--- config.mk ---
export PLATFORM = asap7
export DESIGN_NAME = wei_skew_feeder
export DESIGN_NICKNAME = d
export VERILOG_FILES = /design/src/rtl/sauria_pkg.sv /design/src/rtl/wei_row_fifo.sv /design/src/rtl/wei_skew_feeder.sv
export SDC_FILE = /design/constraint.sdc
export NUM_CORES = 2
export LEC_CHECK = 0
export ABC_AREA = 1
export BUFFER_PORTS_ARGS = -buffer_cell BUFx2_ASAP7_75t_R
export CELL_PAD_IN_SITES_DETAIL_PLACEMENT = 1
export CELL_PAD_IN_SITES_GLOBAL_PLACEMENT = 2
export CORE_MARGIN = 1
export CORE_UTILIZATION = 39
export CORNER = TC
export CTS_CLUSTER_DIAMETER = 15
export DETAILED_ROUTE_END_ITERATION = 10
export PLACE_DENSITY_LB_ADDON = 0.1
export SYNTH_ARGS = -nofsm -noshare
export SYNTH_HDL_FRONTEND = slang
export SYNTH_SLANG_ARGS = --single-unit
--- constraint.sdc ---
# times in ps, capacitances in fF
create_clock -name i_clk -period 285 [get_ports i_clk]
set_input_delay 42.75 -clock i_clk [delete_from_list [all_inputs] [get_ports i_clk]]
set_output_delay 42.75 -clock i_clk [all_outputs]
set_load 0.5 [all_outputs]
--- src/rtl/sauria_pkg.sv ---
// Shared SAURIA array defaults and the weight-row type used by the weight feeder.
package sauria_pkg;
  localparam int X                  = 16;
  localparam int IB_W               = 8;
  localparam int WEI_FIFO_POSITIONS = 4;

  typedef logic [X-1:0][IB_W-1:0] wei_row_t;
endpackage

--- src/rtl/wei_row_fifo.sv ---
// Row-wide weight FIFO: push when not full, pop on request when not empty.
module wei_row_fifo #(
  parameter int W     = 128,
  parameter int DEPTH = 4,
  parameter int CW    = $clog2(DEPTH+1)
) (
  input  logic          i_clk,
  input  logic          i_rstn,
  input  logic          i_clear,
  input  logic [W-1:0]  i_wdata,
  input  logic          i_push_req,
  output logic          o_ready,
  input  logic          i_pop_req,
  output logic [W-1:0]  o_rdata,
  output logic [CW-1:0] o_count,
  output logic          o_empty,
  output logic          o_full
);
  localparam int PW = (DEPTH > 1) ? $clog2(DEPTH) : 1;

  logic [W-1:0]  r_mem [DEPTH];
  logic [PW-1:0] r_wptr, r_rptr;
  logic [CW-1:0] r_count;
  logic          w_push, w_pop;

  assign o_empty = (r_count == '0);
  assign o_full  = (r_count == CW'(DEPTH));
  assign o_ready = !o_full;
  assign o_count = r_count;
  assign o_rdata = r_mem[r_rptr];

  // Full refuses a push even when a pop frees a slot on the same edge.
  assign w_push = i_push_req && !o_full;
  assign w_pop  = i_pop_req && !o_empty;

  always_ff @(posedge i_clk) begin
    if (w_push && !i_clear) r_mem[r_wptr] <= i_wdata;
  end

  always_ff @(posedge i_clk or negedge i_rstn) begin
    if (!i_rstn) begin
      r_wptr  <= '0;
      r_rptr  <= '0;
      r_count <= '0;
    end else if (i_clear) begin
      r_wptr  <= '0;
      r_rptr  <= '0;
      r_count <= '0;
    end else begin
      if (w_push) r_wptr <= (r_wptr == PW'(DEPTH-1)) ? '0 : r_wptr + 1'b1;
      if (w_pop)  r_rptr <= (r_rptr == PW'(DEPTH-1)) ? '0 : r_rptr + 1'b1;
      case ({w_push, w_pop})
        2'b10:   r_count <= r_count + 1'b1;
        2'b01:   r_count <= r_count - 1'b1;
        default: r_count <= r_count;
      endcase
    end
  end
endmodule

--- src/rtl/wei_skew_feeder.sv ---
// Weight feeder: row FIFO followed by a skew triangle (column c delayed c+1 advances).
// Optional macro WEI_FEEDER_ZERO_DET_EN adds registered per-column zero flags o_zero.
module wei_skew_feeder
  import sauria_pkg::*;
#(
  parameter int X     = sauria_pkg::X,
  parameter int IB_W  = sauria_pkg::IB_W,
  parameter int DEPTH = sauria_pkg::WEI_FIFO_POSITIONS
) (
  input  logic                       i_clk,
  input  logic                       i_rstn,
  input  logic                       i_clear,
  input  logic [X*IB_W-1:0]          i_sram_data,
  input  logic                       i_sram_valid,
  output logic                       o_sram_ready,
  input  logic                       i_advance,
  output logic [X*IB_W-1:0]          o_wei_data,
  output logic [X-1:0]               o_col_valid,
`ifdef WEI_FEEDER_ZERO_DET_EN
  output logic [X-1:0]               o_zero,
`endif
  output logic [$clog2(DEPTH+1)-1:0] o_count,
  output logic                       o_empty,
  output logic                       o_full
);
  logic [X-1:0][IB_W-1:0] w_head;
  logic [X-1:0][IB_W-1:0] w_in_d;
  logic                   w_in_v;

  wei_row_fifo #(.W(X*IB_W), .DEPTH(DEPTH)) u_fifo (
    .i_clk      (i_clk),
    .i_rstn     (i_rstn),
    .i_clear    (i_clear),
    .i_wdata    (i_sram_data),
    .i_push_req (i_sram_valid),
    .o_ready    (o_sram_ready),
    .i_pop_req  (i_advance),
    .o_rdata    (w_head),
    .o_count    (o_count),
    .o_empty    (o_empty),
    .o_full     (o_full)
  );

  // An empty FIFO injects a bubble; the storage head is stale then.
  assign w_in_v = !o_empty;
  assign w_in_d = o_empty ? '0 : w_head;

  for (genvar c = 0; c < X; c++) begin : g_col
    logic [IB_W-1:0] r_d [c+1];
    logic [c:0]      r_v;

    always_ff @(posedge i_clk or negedge i_rstn) begin
      if (!i_rstn) begin
        for (int k = 0; k <= c; k++) r_d[k] <= '0;
        r_v <= '0;
      end else if (i_clear) begin
        for (int k = 0; k <= c; k++) r_d[k] <= '0;
        r_v <= '0;
      end else if (i_advance) begin
        r_d[0] <= w_in_d[c];
        r_v[0] <= w_in_v;
        for (int k = 1; k <= c; k++) begin
          r_d[k] <= r_d[k-1];
          r_v[k] <= r_v[k-1];
        end
      end
    end

    assign o_wei_data[c*IB_W +: IB_W] = r_d[c];
    assign o_col_valid[c]             = r_v[c];

`ifdef WEI_FEEDER_ZERO_DET_EN
    logic [IB_W-1:0] w_pre_d;
    logic            w_pre_v;
    logic            r_z;
    if (c == 0) begin : g_first
      assign w_pre_d = w_in_d[0];
      assign w_pre_v = w_in_v;
    end else begin : g_rest
      assign w_pre_d = r_d[c-1];
      assign w_pre_v = r_v[c-1];
    end

    // Flag computed from what enters the last stage so it lines up with o_wei_data.
    always_ff @(posedge i_clk or negedge i_rstn) begin
      if (!i_rstn)        r_z <= 1'b0;
      else if (i_clear)   r_z <= 1'b0;
      else if (i_advance) r_z <= (w_pre_d == '0) && w_pre_v;
    end
    assign o_zero[c] = r_z;
`endif
  end
endmodule

==> metrics.txt <==
# TYPE chip_impl_metric gauge
chip_impl_info{name="synth.top_cells.by_area",value="DFFASRHQNx1 (41%), DFFHQNx1 (15%), AO22x1 (9.3%), NAND2x1 (8.8%), INVx1 (5.5%)"} 1
chip_impl_info{name="timing.critical_path.max_delay_family",value="buffers and inverters"} 1
chip_impl_metric{name="syn-mean-instance-area",unit="um2"} 0.1501
chip_impl_metric{name="grtUsagem3",unit=""} 0.1910
chip_impl_metric{name="clock_tree.buffer_depth",unit=""} 3
chip_impl_metric{name="timing.final.hold_violations",unit=""} 0
chip_impl_info{name="rsz_0062_raised_after_global_routing",value="true"} 1
chip_impl_info{name="synth_commonest_cells",value="INVx1 (1295), DFFASRHQNx1 (1111), NAND2x1 (1035)"} 1
chip_impl_metric{name="number_of_flip_flops_and_latches_in_the_synthesized_netlist",unit=""} 1623
chip_impl_metric{name="detail_route.wl_per_cell",unit="um"} 2.505
chip_impl_metric{name="tritonroute_pass_1_iters",unit=""} 6
chip_impl_info{name="synth-main-ff-cell",value="DFFASRHQNx1"} 1
chip_impl_metric{name="tritoncts.num_buffers",unit=""} 92
chip_impl_metric{name="transition_time_at_the_pin_with_the_least_slew_margin",unit="ps"} 300.0
chip_impl_metric{name="via_count",unit=""} 65130
chip_impl_metric{name="power_density",unit="mW/mm2"} 12810
chip_impl_metric{name="vdd_ir_drop_max",unit="mV"} 8.479
chip_impl_info{name="cts_tree",value="built"} 1
chip_impl_info{name="violations_in_the_final_reports",value="setup timing"} 1
chip_impl_metric{name="grt-ovfl-total",unit=""} 0
chip_impl_metric{name="yosysTopAreaCellShare",unit=""} 0.4106
chip_impl_metric{name="clk_transition_reported_paths",unit="ps"} 18
chip_impl_info{name="ordered_list_of_cells_on_the_worst_path",value="BUFx3, INVx3, BUFx6f, AOI21x1, NAND2x1, NOR2x1, BUFx3, NAND2x2, BUFx6f, BUFx12f, BUFx12f, NAND2x2, NAND2x1"} 1
chip_impl_metric{name="cp_data_required_time",unit="ps"} 369
chip_impl_metric{name="antenna_cells",unit=""} 0
chip_impl_metric{name="final_min_period_over_clock_period",unit=""} 1.153
chip_impl_metric{name="final.hold.worst_slack",unit="ps"} 20.25
chip_impl_metric{name="avgViaCountPerCell",unit=""} 7.004
chip_impl_metric{name="gpl.final_weighted_congestion",unit=""} 0.5472
chip_impl_metric{name="r2r_setup_slack",unit="ps"} -44
chip_impl_metric{name="setup-violations-final",unit=""} 596
chip_impl_metric{name="worst-endpoint-arrival",unit="ps"} 413
chip_impl_metric{name="detail-route-antenna-nets",unit=""} 0
chip_impl_metric{name="die_y",unit="um"} 53.29
chip_impl_metric{name="detailed_place.area",unit="mm2"} 0.001112
chip_impl_metric{name="die_x",unit="um"} 53.29
chip_impl_metric{name="syn_to_final_growth",unit="%"} 21.10
chip_impl_info{name="setup.worst_path.class",value="flip-flop to flip-flop"} 1
chip_impl_metric{name="grt_start_max_net_pins",unit=""} 120
chip_impl_info{name="type_of_origin_of_the_critical_path",value="flip-flop"} 1
chip_impl_metric{name="cts.sinks",unit=""} 1623
chip_impl_metric{name="number_of_instances_in_the_synthesized_netlist",unit=""} 6835
chip_impl_metric{name="rows",unit=""} 189
chip_impl_metric{name="max_cap_viols",unit=""} 0
chip_impl_metric{name="share_of_async_settable_or_async_resettable_flops_after_synthesis",unit=""} 0.6845
chip_impl_info{name="hold_removal_path_class",value="input port to flip-flop"} 1
chip_impl_info{name="result_of_the_run",value="finished, violations left"} 1
chip_impl_metric{name="cts.htree.levels",unit=""} 3
chip_impl_metric{name="clock.fmax",unit="MHz"} 3043
chip_impl_metric{name="number_of_remaining_drc_errors",unit=""} 0
chip_impl_metric{name="setup-tns-final",unit="ps"} -16551
chip_impl_metric{name="grt_util_all_layers",unit=""} 0.09717
chip_impl_info{name="cell_with_the_most_instances_after_synthesis",value="INVx1"} 1
chip_impl_metric{name="global_route.usage.m2",unit=""} 0.2590
chip_impl_metric{name="postLayoutSetupSlackWorst",unit="ps"} -43.61
chip_impl_info{name="yosysTopAreaCell",value="DFFASRHQNx1"} 1
chip_impl_metric{name="first_iter_violations",unit=""} 1378
chip_impl_metric{name="drive_gt1_frac",unit=""} 0.2422
chip_impl_metric{name="clock_latency",unit="ps"} 109
chip_impl_metric{name="fin_cells",unit=""} 9298
chip_impl_metric{name="timing.final.crit_period",unit="ps"} 328.6
chip_impl_metric{name="ios",unit=""} 283
chip_impl_metric{name="yosysSeqAreaShare",unit=""} 0.5561
chip_impl_metric{name="design.final.nets",unit=""} 8782
chip_impl_metric{name="fp.dieArea",unit="mm2"} 0.002839
chip_impl_metric{name="m4_usage",unit=""} 0.01367
chip_impl_metric{name="power.static_leakage",unit="nW"} 970.4
chip_impl_metric{name="initial_core_util",unit=""} 0.3923
chip_impl_metric{name="place.detailed.instances",unit=""} 8543
chip_impl_metric{name="post-dp-hpwl",unit="um"} 15060
chip_impl_metric{name="critical_path.n_buffers_inverters",unit=""} 7
chip_impl_metric{name="core_region_area",unit="mm2"} 0.002615
chip_impl_info{name="cpMaxStageDelayCell",value="DFFASRHQNx1"} 1
chip_impl_metric{name="buffer_ports.inserted",unit=""} 282
chip_impl_metric{name="max-slew-margin-rel",unit=""} 0.06245
chip_impl_metric{name="fin_skew",unit="ps"} 15.01
chip_impl_metric{name="grt_first_pass_wirelength",unit="um"} 35400
chip_impl_metric{name="post-layout-total-power",unit="mW"} 15.91
chip_impl_metric{name="max_stage_delay",unit="ps"} 64
chip_impl_info{name="gr-max-usage-layer",value="M2"} 1
chip_impl_metric{name="post_synth_num_cell_types",unit=""} 27
chip_impl_metric{name="slew_violations",unit=""} 0
chip_impl_info{name="crit_path_end_kind",value="flip-flop"} 1
chip_impl_metric{name="yosys_warns",unit=""} 1
chip_impl_metric{name="totalWireLength",unit="um"} 23300
chip_impl_metric{name="critical_path_peak_fanout",unit=""} 6
chip_impl_metric{name="grt_pass1_vias",unit=""} 59860
chip_impl_metric{name="syn_area",unit="mm2"} 0.001026
chip_impl_info{name="cts_root_buf",value="BUFx16f"} 1
chip_impl_metric{name="final_area",unit="mm2"} 0.001242
## placed cells by master (no fill, tap or decap), types with 2 or more instances in the layout
master          n
DFFASRHQNx1  1111
BUFx24         89
AND2x2          2
NOR2x2          6
AO22x1        727
OR3x1         119
NAND2x1       581
BUFx8           9
BUFx10         24
OAI21x1       121
NOR2x1        263
INVx3          10
BUFx4f         11
OA21x2        258
DFFHQNx1      512
INVx4           9
INVx1        1286
OAI22x1       256
TIEHIx1      1111
INVx8           6
AND3x1        134
BUFx2         758
INVx5           2
AOI21x1         5
INVx2           7
BUFx3         151
BUFx5           6
BUFx6f        168
NAND2x2       456
AO21x1        388
BUFx4          10
BUFx12f       115
BUFx16f         9
XOR2x2          2
## metal layers
layer	part of all wire	wire length [um]	vias to the layer above
M4	0.051	1179	310
M2	0.46	10620	38670
M1	-	-	24200
M3	0.48	11120	1944
M5	0.016	377	0
M7	0	0	-
M6	0	0	0
## stage by stage
step	setup slack (ps)	utilization
6_report	-43.61	0.4750
2_1_floorplan	-10.93	-
4_1_cts	-48.89	0.4708
3_5_place_dp	-21.75	0.4253
5_1_grt	-56.65	0.4750
3_3_place_gp	-17.20	0.4253
## sequential cells by signal, summed over array words and instances, names as in the netlist
signal	flops
o_wei_data	120
u_fifo.r_rptr	2
u_fifo.r_wptr	2
u_fifo.r_mem	512
u_fifo.o_count	3
g_col.r_v	16
g_col.r_d	968
## worst reg2reg max path, stage by stage, from the launching register on
cell	delay, ps
DFFASRHQNx1	64
BUFx3	27
INVx3	9
BUFx6f	16
AOI21x1	12
NAND2x1	17
NOR2x1	19
BUFx3	24
NAND2x2	15
BUFx6f	24
BUFx12f	21
BUFx12f	39
NAND2x2	12
NAND2x1	13
## where the power goes
group	leakage (nW)	internal [mW]	switching [mW]	total (mW)
registers	272	5.88	0.468	6.35
logic	620	1.51	1.90	3.41
clock network	77.9	3.69	2.46	6.15
total	970	11.1	4.83	15.9
## kinds of logic after synthesis
logic type | count (synthesis) | synth area share
AND/OR/NAND/NOR | 1565 | 0.1339
XOR/XNOR | 3 | 0.0004690
AO/OA/AOI/OAI | 1755 | 0.2025
other | 1 | 0.00004264
flip-flops | 1623 | 0.5561
buffers and inverters | 1888 | 0.1070
## final timing paths
path                                   start             endpoint  cells after the start
max reg2reg                u_fifo.o_count[2]  u_fifo.r_mem[3][77]                     13
min                          i_sram_data[83]  u_fifo.r_mem[1][83]                      6
max in group asynchronous             i_rstn      o_wei_data[119]                      7
max                        u_fifo.o_count[2]  u_fifo.r_mem[3][77]                     13
min reg2reg                 g_col[6].r_d[26]     g_col[6].r_d[26]                      1
min in group asynchronous             i_rstn       o_wei_data[76]                      5
## final cells by class
class                      instances  area (um2)
clock inverter                    26       2.654
fill                           16030        1373
sequential                      1623       570.5
clock buffer                     148       47.18
tie                             1111       48.60
inverter                        1296       57.12
tap                              569       16.59
multi-input combinational       3323       372.4
timing repair buffer            1202       127.3
## what timing repair did
action,in CTS,in global routing
resized for setup,446,176
hold endpoints to repair,976,0
cloned,49,11
hold buffers,463,0
pin swaps,138,126
endpoints found under the setup margin,496,640
setup buffers,52,19
Note: power is estimated with default switching activity, not from simulation.
